===== src/rtl/msk_demod.sv =====
// Coherent MSK demodulator: NCO mixing, staggered I/Q integrate-and-dump, sign slicing and
// serialisation of the decisions as I, Q, I, Q ...
module msk_demod #(
    parameter int unsigned SPB       = 50,
    parameter logic [31:0] PHASE_INC = 32'h4000_0000,
    parameter int unsigned ACC_W     = 24
) (
    input  logic               clk_100MHz,
    input  logic               reset,
    input  logic               sync,
    input  logic signed [32:0] msk_in,
    output logic               bit_out,
    output logic               bit_valid,
    output logic               b_i,
    output logic               b_q
);

    localparam int unsigned WIN = 2 * SPB;
    localparam int unsigned CW  = $clog2(WIN);

    // Quarter-wave table of round(32767 * sin(2*pi*k/64)); the full 64-entry ROM is folded onto it.
    function automatic logic signed [15:0] sine(input logic [5:0] idx);
        logic [4:0]         qi;
        logic signed [15:0] mag;
        qi = idx[4] ? (5'd16 - {1'b0, idx[3:0]}) : {1'b0, idx[3:0]};
        case (qi)
            5'd0:    mag = 16'sd0;
            5'd1:    mag = 16'sd3212;
            5'd2:    mag = 16'sd6393;
            5'd3:    mag = 16'sd9512;
            5'd4:    mag = 16'sd12539;
            5'd5:    mag = 16'sd15446;
            5'd6:    mag = 16'sd18204;
            5'd7:    mag = 16'sd20787;
            5'd8:    mag = 16'sd23170;
            5'd9:    mag = 16'sd25329;
            5'd10:   mag = 16'sd27245;
            5'd11:   mag = 16'sd28898;
            5'd12:   mag = 16'sd30273;
            5'd13:   mag = 16'sd31356;
            5'd14:   mag = 16'sd32137;
            5'd15:   mag = 16'sd32609;
            default: mag = 16'sd32767;
        endcase
        return idx[5] ? -mag : mag;
    endfunction

    logic [31:0]         phase_q, phase_cur;
    logic [5:0]          idx_sin, idx_cos;
    logic signed [15:0]  x1, cos1, sin1;
    logic                v1, v2;
    logic signed [31:0]  prod_i, prod_q;
    logic signed [15:0]  pi2, pq2;
    logic [CW-1:0]       n_q;
    logic signed [ACC_W-1:0] acc_i, acc_q, sum_i, sum_q;
    logic                q_first;
    logic                unused_bits;

    // The sample presented with sync always sees carrier phase 0.
    assign phase_cur = sync ? 32'd0 : phase_q;
    assign idx_sin   = phase_cur[31:26];
    assign idx_cos   = idx_sin + 6'd16;

    assign prod_i = x1 * cos1;
    assign prod_q = x1 * sin1;

    assign sum_i = acc_i + {{(ACC_W-16){pi2[15]}}, pi2};
    assign sum_q = acc_q + {{(ACC_W-16){pq2[15]}}, pq2};

    assign unused_bits = ^{msk_in[16:0], prod_i[31], prod_i[14:0], prod_q[31], prod_q[14:0]};

    always_ff @(posedge clk_100MHz) begin
        if (reset) begin
            phase_q   <= '0;
            x1        <= '0;
            cos1      <= '0;
            sin1      <= '0;
            v1        <= 1'b0;
            pi2       <= '0;
            pq2       <= '0;
            v2        <= 1'b0;
            n_q       <= '0;
            acc_i     <= '0;
            acc_q     <= '0;
            q_first   <= 1'b1;
            bit_out   <= 1'b0;
            bit_valid <= 1'b0;
            b_i       <= 1'b0;
            b_q       <= 1'b0;
        end else begin
            phase_q   <= phase_cur + PHASE_INC;
            x1        <= msk_in[32:17];
            cos1      <= sine(idx_cos);
            sin1      <= sine(idx_sin);
            v1        <= 1'b1;
            pi2       <= prod_i[30:15];
            pq2       <= prod_q[30:15];
            // The sample already in S1 belongs to the abandoned window.
            v2        <= v1 & ~sync;
            bit_valid <= 1'b0;
            if (sync) begin
                n_q     <= '0;
                acc_i   <= '0;
                acc_q   <= '0;
                q_first <= 1'b1;
            end else if (v2) begin
                n_q <= (n_q == CW'(WIN - 1)) ? '0 : n_q + CW'(1);
                if (n_q == CW'(WIN - 1)) begin
                    b_i       <= ~sum_i[ACC_W-1];
                    bit_out   <= ~sum_i[ACC_W-1];
                    bit_valid <= 1'b1;
                    acc_i     <= '0;
                end else begin
                    acc_i <= sum_i;
                end
                if (n_q == CW'(SPB - 1)) begin
                    acc_q <= '0;
                    if (q_first) begin
                        q_first <= 1'b0;
                    end else begin
                        b_q       <= ~sum_q[ACC_W-1];
                        bit_out   <= ~sum_q[ACC_W-1];
                        bit_valid <= 1'b1;
                    end
                end else begin
                    acc_q <= sum_q;
                end
            end
        end
    end

endmodule


===== config.mk =====
export PLATFORM = asap7
export DESIGN_NAME = msk_demod
export DESIGN_NICKNAME = d
export VERILOG_FILES = /design/src/rtl/msk_demod.sv
export SDC_FILE = /design/constraint.sdc
export NUM_CORES = 2
export LEC_CHECK = 0
export ABC_AREA = 1
export BUFFER_PORTS_ARGS = -buffer_cell BUFx4_ASAP7_75t_R
export CELL_PAD_IN_SITES_DETAIL_PLACEMENT = 1
export CELL_PAD_IN_SITES_GLOBAL_PLACEMENT = 1
export CORE_ASPECT_RATIO = 1.1
export CORE_MARGIN = 3
export CORE_UTILIZATION = 40
export CORNER = WC
export DETAILED_ROUTE_END_ITERATION = 7
export GPL_TIMING_DRIVEN = 0
export PLACE_DENSITY = 0.66
export SLEW_MARGIN = 25
export SYNTH_ARGS = -nofsm -noshare
export SYNTH_HDL_FRONTEND = slang
export SYNTH_SLANG_ARGS = --single-unit

===== constraint.sdc =====
# times in ps, capacitances in fF
create_clock -name clk_100MHz -period 2400 [get_ports clk_100MHz]
set_input_delay 120 -clock clk_100MHz [delete_from_list [all_inputs] [get_ports clk_100MHz]]
set_output_delay 120 -clock clk_100MHz [all_outputs]
set_load 1 [all_outputs]

===== asap7_excerpts/config.mk =====
# From asap7/config.mk (excerpt)
# A value set with ?= is a default, which the design's own settings replace.
export DONT_USE_CELLS          = *x1p*_ASAP7* *xp*_ASAP7*
export DONT_USE_CELLS          += SDF* ICG*
export MIN_ROUTING_LAYER       ?= M2
export MIN_CLK_ROUTING_LAYER   ?= M4
export MAX_ROUTING_LAYER       ?= M7

===== asap7_excerpts/tech.lef =====
# From asap7/lef/asap7_tech_1x_201209.lef (excerpt)
LAYER M1
  TYPE ROUTING ;
  DIRECTION VERTICAL ;
  PITCH 0.036 ;
  WIDTH 0.018 ;
END M1
LAYER M2
  TYPE ROUTING ;
  DIRECTION HORIZONTAL ;
  WIDTH 0.018 ;
  PITCH 0.045 0.036 ;
END M2
LAYER M3
  TYPE ROUTING ;
  DIRECTION VERTICAL ;
  PITCH 0.036 ;
  WIDTH 0.018 ;
END M3
LAYER M4
  TYPE ROUTING ;
  DIRECTION HORIZONTAL ;
  PITCH 0.048 ;
  WIDTH 0.024 ;
END M4
LAYER M5
  TYPE ROUTING ;
  DIRECTION VERTICAL ;
  PITCH 0.048 ;
  WIDTH 0.024 ;
END M5
LAYER M6
  TYPE ROUTING ;
  DIRECTION HORIZONTAL ;
  PITCH 0.064 ;
  WIDTH 0.032 ;
END M6
LAYER M7
  TYPE ROUTING ;
  DIRECTION VERTICAL ;
  PITCH 0.064 ;
  WIDTH 0.032 ;
  TYPE ROUTING ;
  DIRECTION VERTICAL ;
END M7
# From asap7/lef/asap7sc7p5t_28_R_1x_220121a.lef (excerpt)
SITE asap7sc7p5t
  CLASS CORE ;
  SIZE 0.054 BY 0.270 ;
END asap7sc7p5t

===== asap7_excerpts/setRC.tcl =====
# From asap7/setRC.tcl (excerpt)
# Resistance in kohm and capacitance in fF, per um of wire. Final timing uses extracted values instead.
set_layer_rc -layer M2 -resistance 4.62311E-02 -capacitance 1.84542E-01
set_layer_rc -layer M3 -resistance 3.63251E-02 -capacitance 1.53955E-01
set_layer_rc -layer M4 -resistance 2.03083E-02 -capacitance 1.89434E-01
set_layer_rc -layer M5 -resistance 1.93005E-02 -capacitance 1.71593E-01
set_layer_rc -layer M6 -resistance 1.18619E-02 -capacitance 1.76146E-01
set_layer_rc -layer M7 -resistance 1.25311E-02 -capacitance 1.47030E-01
set_wire_rc -signal -resistance 3.23151E-02 -capacitance 1.73323E-01
set_wire_rc -clock -resistance 5.13971E-02 -capacitance 1.44549E-01

===== asap7_excerpts/cells.lib =====
/* Excerpt of the cell library that the flow read, with its values unchanged. Cells: for some kinds
   of gate, the type with the most instances after synthesis. Some cells of the worst setup path
   after layout are included. Delay tables are given for some arcs of that path, cut to the rows and
   columns near its slews and loads. Where several tables fit an arc's edges, the slowest sets its
   delay; tables that set no delay on this path are left out. The other tables are samples, cut to
   their first index points. Units and nominal conditions, the same in each file, are given once.
   Everything else is left out. */
/* asap7/lib/NLDM/asap7sc7p5t_AO_RVT_SS_nldm_211120.lib.gz */
library (asap7sc7p5t_AO_RVT_SS_nldm_211120) {
  delay_model : table_lookup;
  capacitive_load_unit (1,ff);
  leakage_power_unit : "1pW";
  time_unit : "1ps";
  voltage_unit : "1V";
  nom_temperature : 100;
  nom_voltage : 0.63;
  operating_conditions (PVT_0P63V_100C) {
    process : 1;
    temperature : 100;
    voltage : 0.63;
  }
  lu_table_template (delay_template_7x7_x1) {
    variable_1 : input_net_transition;
    variable_2 : total_output_net_capacitance;
  }
  cell (AO22x1_ASAP7_75t_R) {
    area : 0.13122;
    pin (Y) {
      direction : output;
      function : "(A1 * A2) + (B1 * B2)";
      timing () {
        related_pin : "B1";
        timing_sense : positive_unate;
        timing_type : combinational;
        when : "(!A1 * A2 * B2)";
        cell_rise (delay_template_7x7_x1) {
          index_1 ("10, 20, 40");
          index_2 ("5.76, 11.52");
          values ( \
            "65.3778, 102.34", \
            "67.8894, 104.861", \
            "72.7806, 109.762" \
          );
        }
      }
    }
    pin (A1) {
      direction : input;
      capacitance : 0.347415;
    }
    pin (A2) {
      direction : input;
      capacitance : 0.380679;
    }
    pin (B1) {
      direction : input;
      capacitance : 0.36981;
    }
    pin (B2) {
      direction : input;
      capacitance : 0.395381;
    }
  }
}
/* asap7/lib/NLDM/asap7sc7p5t_INVBUF_RVT_SS_nldm_220122.lib.gz */
library (asap7sc7p5t_INVBUF_RVT_SS_nldm_211120) {
  lu_table_template (delay_template_7x7_x1) {
    variable_1 : input_net_transition;
    variable_2 : total_output_net_capacitance;
  }
  cell (BUFx2_ASAP7_75t_R) {
    area : 0.0729;
    pin (Y) {
      direction : output;
      function : "A";
      timing () {
        related_pin : "A";
        timing_sense : positive_unate;
        timing_type : combinational;
        cell_rise (delay_template_7x7_x1) {
          index_1 ("40, 80");
          index_2 ("11.52, 23.04");
          values ( \
            "70.2806, 107.291", \
            "80.8792, 117.768" \
          );
        }
      }
    }
    pin (A) {
      direction : input;
      capacitance : 0.5065;
    }
  }
  cell (INVx1_ASAP7_75t_R) {
    area : 0.04374;
    leakage_power () {
      value : 707.158;
    }
    pin (Y) {
      direction : output;
      function : "!A";
      timing () {
        related_pin : "A";
        timing_sense : negative_unate;
        timing_type : combinational;
        cell_rise (delay_template_7x7_x1) {
          index_1 ("10, 20, 40, 80, 160");
          index_2 ("0.72, 1.44, 2.88, 5.76");
          values ( \
            "11.7055, 16.4251, 25.6911, 44.1006", \
            "15.21, 20.0288, 29.3156, 47.7034", \
            "20.1677, 26.8262, 36.9058, 55.3468", \
            "26.7299, 36.0015, 49.924, 70.5385", \
            "35.0102, 47.861, 67.3146, 96.2208" \
          );
        }
      }
    }
    pin (A) {
      direction : input;
      capacitance : 0.578766;
    }
  }
}
/* asap7/lib/NLDM/asap7sc7p5t_SEQ_RVT_SS_nldm_220123.lib */
library (asap7sc7p5t_SEQ_RVT_SS_nldm_220123) {
  lu_table_template (delay_template_7x7) {
    variable_1 : input_net_transition;
    variable_2 : total_output_net_capacitance;
  }
  cell (DFFHQNx1_ASAP7_75t_R) {
    area : 0.2916;
    pin (QN) {
      direction : output;
      function : "IQN";
      timing () {
        related_pin : "CLK";
        timing_sense : non_unate;
        timing_type : rising_edge;
        cell_rise (delay_template_7x7) {
          index_1 ("10, 20, 40");
          index_2 ("0.72, 1.44");
          values ( \
            "70.7005, 78.3365", \
            "74.3807, 82.0118", \
            "81.1795, 88.81" \
          );
        }
      }
    }
    pin (CLK) {
      direction : input;
      capacitance : 0.446638;
    }
    pin (D) {
      direction : input;
      capacitance : 0.524726;
    }
    ff (IQN,IQNN) {
      clocked_on : "CLK";
      next_state : "!D";
    }
  }
}
/* asap7/lib/NLDM/asap7sc7p5t_SIMPLE_RVT_SS_nldm_211120.lib.gz */
library (asap7sc7p5t_SIMPLE_RVT_SS_nldm_211120) {
  lu_table_template (delay_template_7x7_x1) {
    variable_1 : input_net_transition;
    variable_2 : total_output_net_capacitance;
  }
  power_lut_template (power_template_7x7_x1) {
    variable_1 : input_transition_time;
    variable_2 : total_output_net_capacitance;
  }
  cell (AND2x2_ASAP7_75t_R) {
    area : 0.08748;
    pin (Y) {
      direction : output;
      function : "(A * B)";
      timing () {
        related_pin : "B";
        timing_sense : positive_unate;
        timing_type : combinational;
        cell_rise (delay_template_7x7_x1) {
          index_1 ("10, 20, 40");
          index_2 ("1.44, 2.88");
          values ( \
            "29.6422, 35.3243", \
            "32.8624, 38.5289", \
            "39.1545, 44.7979" \
          );
        }
      }
    }
    pin (A) {
      direction : input;
      capacitance : 0.447496;
    }
    pin (B) {
      direction : input;
      capacitance : 0.490388;
    }
  }
  cell (FAx1_ASAP7_75t_R) {
    area : 0.20412;
    leakage_power () {
      value : 2874.07;
    }
    pin (CON) {
      direction : output;
      function : "(!A * !B) + (!A * !CI) + (!B * !CI)";
      internal_power () {
        related_pin : "CI";
        when : "(!A * B)";
        rise_power (power_template_7x7_x1) {
          index_1 ("5, 10, 20");
          index_2 ("0.72, 1.44");
          values ( \
            "0.164031, 0.164615", \
            "0.163031, 0.16404", \
            "0.160491, 0.161748" \
          );
        }
      }
    }
    pin (SN) {
      direction : output;
      function : "(A * B * !CI) + (A * !B * CI) + (!A * B * CI) + (!A * !B * !CI)";
      timing () {
        related_pin : "A";
        timing_sense : non_unate;
        timing_type : combinational;
        cell_fall (delay_template_7x7_x1) {
          index_1 ("20, 40");
          index_2 ("0.72, 1.44, 2.88");
          values ( \
            "62.1403, 84.2027, 127.957", \
            "67.2627, 89.4454, 133.214" \
          );
        }
      }
    }
    pin (A) {
      direction : input;
      capacitance : 1.68142;
    }
    pin (B) {
      direction : input;
      capacitance : 1.83977;
    }
    pin (CI) {
      direction : input;
      capacitance : 1.3961;
    }
  }
  cell (NOR2x1_ASAP7_75t_R) {
    area : 0.08748;
    leakage_power () {
      value : 1352.53;
    }
    pin (Y) {
      direction : output;
      function : "(!A * !B)";
      timing () {
        related_pin : "A";
        timing_sense : negative_unate;
        timing_type : combinational;
        cell_fall (delay_template_7x7_x1) {
          index_1 ("80, 160");
          index_2 ("1.44, 2.88, 5.76");
          values ( \
            "38.8807, 49.1963, 65.5221", \
            "54.0087, 68.5181, 90.6727" \
          );
        }
      }
    }
    pin (A) {
      direction : input;
      capacitance : 0.940205;
    }
    pin (B) {
      direction : input;
      capacitance : 0.955654;
    }
  }
}

# Cells and area after synthesis, for the excerpt's cell types
synth_cell_usage:
  columns: ["cell_type", "count", "area_um2"]
  rows:
  - ["INVx1", 973, 42.559]
  - ["NOR2x1", 669, 58.524]
  - ["FAx1", 460, 93.895]
  - ["AND2x2", 247, 21.608]
  - ["DFFHQNx1", 148, 43.157]
  - ["BUFx2", 138, 10.060]
  - ["AO22x1", 11, 1.443]
  - ["other types (37)", 1041, 124.426]
  - ["all cells", 3687, 395.672]

# Slew, load and delay along the final worst setup path
# Extracted parasitics: loads include the wires, and delays are computed at the effective capacitance, not at the whole load.
layout_launch:
  path_type: "flip-flop to flip-flop"
  launch_clock_arrival_ps: 117.4
layout_path_arcs:
  columns: ["cell_type", "pins", "edge_in_out", "input_wire_delay_ps", "input_slew_ps", "load_cap_fF", "arc_delay_ps"]
  rows:
  - ["DFFHQNx1", "CLK -> QN", "rise -> rise", 0.0, 21.8, 1.34, 81.5]
  - ["BUFx6f", "A -> Y", "rise -> rise", 0.2, 37.2, 11.67, 39.2]
  - ["BUFx12f", "A -> Y", "rise -> rise", 5.4, 40.6, 15.40, 38.3]
  - ["BUFx3", "A -> Y", "rise -> rise", 2.5, 28.8, 12.70, 54.8]
  - ["BUFx2", "A -> Y", "rise -> rise", 1.4, 69.3, 14.69, 86.5]
  - ["NOR2x1", "A -> Y", "rise -> fall", 1.3, 116.3, 2.58, 55.3]
  - ["XOR2x2", "A -> Y", "fall -> rise", 0.2, 56.4, 1.32, 61.8]
  - ["AO22x1", "B1 -> Y", "rise -> rise", 0.1, 19.2, 7.99, 81.6]
  - ["FAx1", "B -> SN", "rise -> fall", 0.8, 125.5, 4.10, 194.2]
  - ["FAx1", "A -> CON", "fall -> rise", 0.3, 194.9, 1.92, 84.1]
  - ["FAx1", "CON -> SN", "rise -> fall", 0.0, 115.0, 1.89, 51.3]
  - ["FAx1", "B -> CON", "fall -> rise", 0.1, 102.4, 1.54, 70.0]
  - ["[... 2 more ...]", null, null, null, null, null, null]
  - ["FAx1", "B -> SN", "rise -> fall", 0.1, 41.8, 0.77, 68.5]
  - ["INVx1", "A -> Y", "fall -> rise", 0.1, 43.7, 1.78, 30.1]
  - ["FAx1", "A -> SN", "rise -> fall", 0.1, 36.8, 1.97, 104.3]
  - ["XOR2x2", "A -> Y", "fall -> rise", 0.2, 98.4, 3.71, 79.3]
  - ["AND2x2", "B -> Y", "rise -> rise", 0.3, 37.6, 1.61, 39.0]
  - ["AOI221x1", "B1 -> Y", "rise -> fall", 0.1, 20.0, 0.70, 22.9]
  - ["INVx1", "A -> Y", "fall -> rise", 0.1, 36.6, 1.19, 23.4]
  - ["AOI21x1", "B -> Y", "rise -> fall", 0.1, 27.4, 0.63, 15.5]
  - ["INVx1", "A -> Y", "fall -> rise", 0.0, 18.5, 1.10, 17.2]
  - ["AOI21x1", "B -> Y", "rise -> fall", 0.0, 21.4, 1.76, 18.9]
  - ["AND2x2", "B -> Y", "fall -> fall", 0.2, 35.7, 0.98, 37.8]
  - ["NOR2x1", "A -> Y", "fall -> rise", 0.1, 13.1, 0.57, 15.5]
layout_path_end:
  arrival_ps: 1570.6
  t_required_ps: 2505.0
  slack_ps: 934.4

==> summary.txt <==
Yosys
  – Post-synth top area share: approximately a quarter
  – Syn nets: between 4,000 and 5,000
  – Number of synthesized register bits: about 150
  – Synth Instances: 3,687
  – Async SR Flop Fraction: 0%
  – Ys flop type: DFFHQNx1
  – Netlist cell types: 44
  – Sequential fraction of the synthesis area: between 10% and 20%
  – Dominant cell type by area after synthesis: FAx1
  – Synth warnings: 1
  – Syn Area/Cell: approximately 0.11 µm²
  – Synth area leaders: FAx1, NOR2x1, DFFHQNx1
  – Post-Syn Area: roughly 400 µm²

Cells and area
  – Share of layout cells above drive strength 1: roughly a quarter
  – Most common cell after layout, fill and taps aside: INVx1
  – Fillers: a little under 7,000
  – Most frequent cells in the layout: INVx1, NOR2x1, FAx1
  – Area growth from synthesis to layout: 5.166%
  – Number of diodes: 0
  – Fin util: around 43%
  – Fin nets: approximately 4,200

Routing
  – WL/cell: roughly 2.4 µm
  – Drt first pass iters: 4
  – Routed wire length: about 9.5 mm
  – DR DRC count: 0
  – Vias: approximately 27,000
  – Avg Vias per Cell: 6.621
  – Initial drt markers: around 430
  – Antenna Nets Post-Route: 0

CTS
  – Clock latency on the worst-skew pair: approximately 130 ps
  – Number of hold buffers added after CTS: 0
  – Clock-pin transition on the worst setup and hold timing paths: 23 ps
  – CTS H-tree lvls: 4
  – CTS buffer count: 17
  – Clock Path Buffers: 2
  – CTS root buf: BUFx8
  – CTS tree: done
  – Sinks on Clock Net: around 150
  – Post-CTS Resized: 0
  – Total setup buffers inserted after CTS: 0

Timing
  – Fmax achieved: ~680 MHz
  – Final setup viols: 0
  – Final hold violation count: 0
  – Setup_tns: 0 ps
  – Final setup margin: about 930 ps
  – Worst Clk Skew: 23.01 ps
  – Final Max Slew Viols: 0
  – Measured slew at the worst slew-check pin: 221.9 ps
  – Slew margin rel.: between 30% and 40%
  – Fin crit share: 61.07%
  – Tmin final: between 1000 and 1500 ps
  – RSZ-0062 raised after global routing: false
  – Worst hold slack: about 45 ps

Worst setup path
  – WP data arrival: roughly 1600 ps
  – Setup CP Type: reg2reg
  – CP Max Fanout: 10
  – CP Capture Type: flop
  – FF-to-FF Start: x1[15]
  – Reg-to-Reg End: pq2[14]
  – Startpoint types: flop
  – WP data required: roughly 2500 ps
  – R2R Setup Slk: about 930 ps
  – R2R depth: 23

Power
  – Peak supply drop: roughly 0.85 mV
  – P_leak: approximately 5.0 µW
  – Final Power: about 530 µW
  – PwrDens: 1266 nW/µm²

Placement
  – PortBufs: 20
  – Detailed Place HPWL: ~8.2 mm
  – Pre-CTS setup slack: slightly above 900 ps
  – Final RePlAce weighted congestion: 0.5996

Die
  – Starting Density: around two fifths
  – Core ar.: approximately 980 µm²
  – Die Y: 38.99 µm
  – # IOs: 40
  – Die width: 35.99 µm
  – FP Rows: between 100 and 150
  – Die Area: between 1000 and 1500 µm²

GRT
  – Total GRT Usage: between 8 and 9%
  – Global route overflow: 0
  – Pin count of the biggest net entering global routing: 18
  – First-pass GRT wire length: between 10 and 15 mm
  – Number of global-route vias before repair: between 20,000 and 30,000

Worst hold path
  – Hold Crit Class: in2reg
  – Hold Crit Depth: 2
  – Worst Hold Path EP: x1[11]
  – Hold Path Origin: msk_in[28]

Run
  – Maxcap violations: 0

Outcome
  – Outcome: finished, final reports clean
synthesized netlist by cell type, drive strengths merged (4+ instances only):
cell / count
DFFHQN: 148
INV: 979
OR3: 27
AND2: 249
OAI22: 6
NAND3: 11
AOI221: 8
NAND2: 103
MAJ: 11
AO221: 7
AND3: 49
XOR2: 233
FA: 460
AO22: 11
AO21: 152
OA21: 98
OR2: 4
AOI21: 122
NOR2: 684
OAI21: 87
XNOR2: 35
BUF: 166
AO32: 15
OA211: 11
registers in the layout (all words and copies together) (netlist names):
signal and flops:
pi2 16, v2 1, cos1 16, q_first 1
sin1 16, acc_q 24, b_q 1, acc_i 24
v1 1, b_i 1, n_q 7, bit_valid 1
phase_q 6, bit_out 1, x1 16, pq2 16
metrics by stage:
stage          cell area, µm²  std cells
2_1_floorplan           395.7       3687
3_3_place_gp            406.5       4010
3_5_place_dp            406.5       4010
4_1_cts                 416.0       4042
5_1_grt                 416.1       4044
6_report                416.1       4044
how the worst max path moves through the flow:
stage                         end  startpoint  cells after the start  slack, ps
after floorplan           pq2[14]      x1[15]                     23       1085
after global placement    pq2[14]      x1[15]                     23        916
after detailed placement  pq2[14]      x1[15]                     23        917
after CTS                 pq2[14]      x1[15]                     23        913
after global routing      pq2[14]      x1[15]                     23        856
final                     pq2[14]      x1[15]                     23        934
routing by layer:
metal | global-route usage (%) | wire [µm] | vias to the layer above
M4 | 1.541 | 673 | 68
M5 | 1.103 | 114 | 2
M3 | 18.81 | 5184 | 960
M1 | - | - | 9802
M7 | 0 | 1 | -
M6 | 0 | 0 | 2
M2 | 18.36 | 3548 | 15940
power breakdown:
part | switching (µW) | internal [µW] | leakage (µW)
clock | 32.7 | 44.8 | 0.158
combinational | 211 | 160 | 4.45
sequential | 4.25 | 69.2 | 0.400
total | 248 | 274 | 5.01
logic make-up after synthesis:
family                   share of synthesized area [%]
XOR/XNOR                                         10.90
adder cells (fa/ha/maj)                          24.10
buffers and inverters                            14.23
flip-flops                                       10.91
AO/OA/AOI/OAI                                    14.25
AND/OR/NAND/NOR                                  25.61
critical path, cell delays in order (launching register included):
cell	delay (ps)
DFFHQNx1	81
BUFx6f	39
BUFx12f	38
BUFx3	55
BUFx2	87
NOR2x1	55
XOR2x2	62
AO22x1	82
FAx1	194
FAx1	135
FAx1	104
INVx1	34
FAx1	69
INVx1	30
FAx1	104
XOR2x2	79
AND2x2	39
AOI221x1	23
INVx1	23
AOI21x1	15
INVx1	17
AOI21x1	19
AND2x2	38
NOR2x1	15
final cells by class:
cell class              count  area, µm²  share of cell area (%)
repair buffers             22      2.187                  0.5256
clock inverters            14      3.674                  0.8830
multi-input cells        2394      296.2                   71.18
inverters                 979      42.94                   10.32
clock buffers              18      5.745                   1.381
flip-flops and latches    148      43.16                   10.37
well taps                 303      8.835                   2.123
plain buffers             166      13.38                   3.217
No activity file was read; power rests on OpenSTA's default activity.
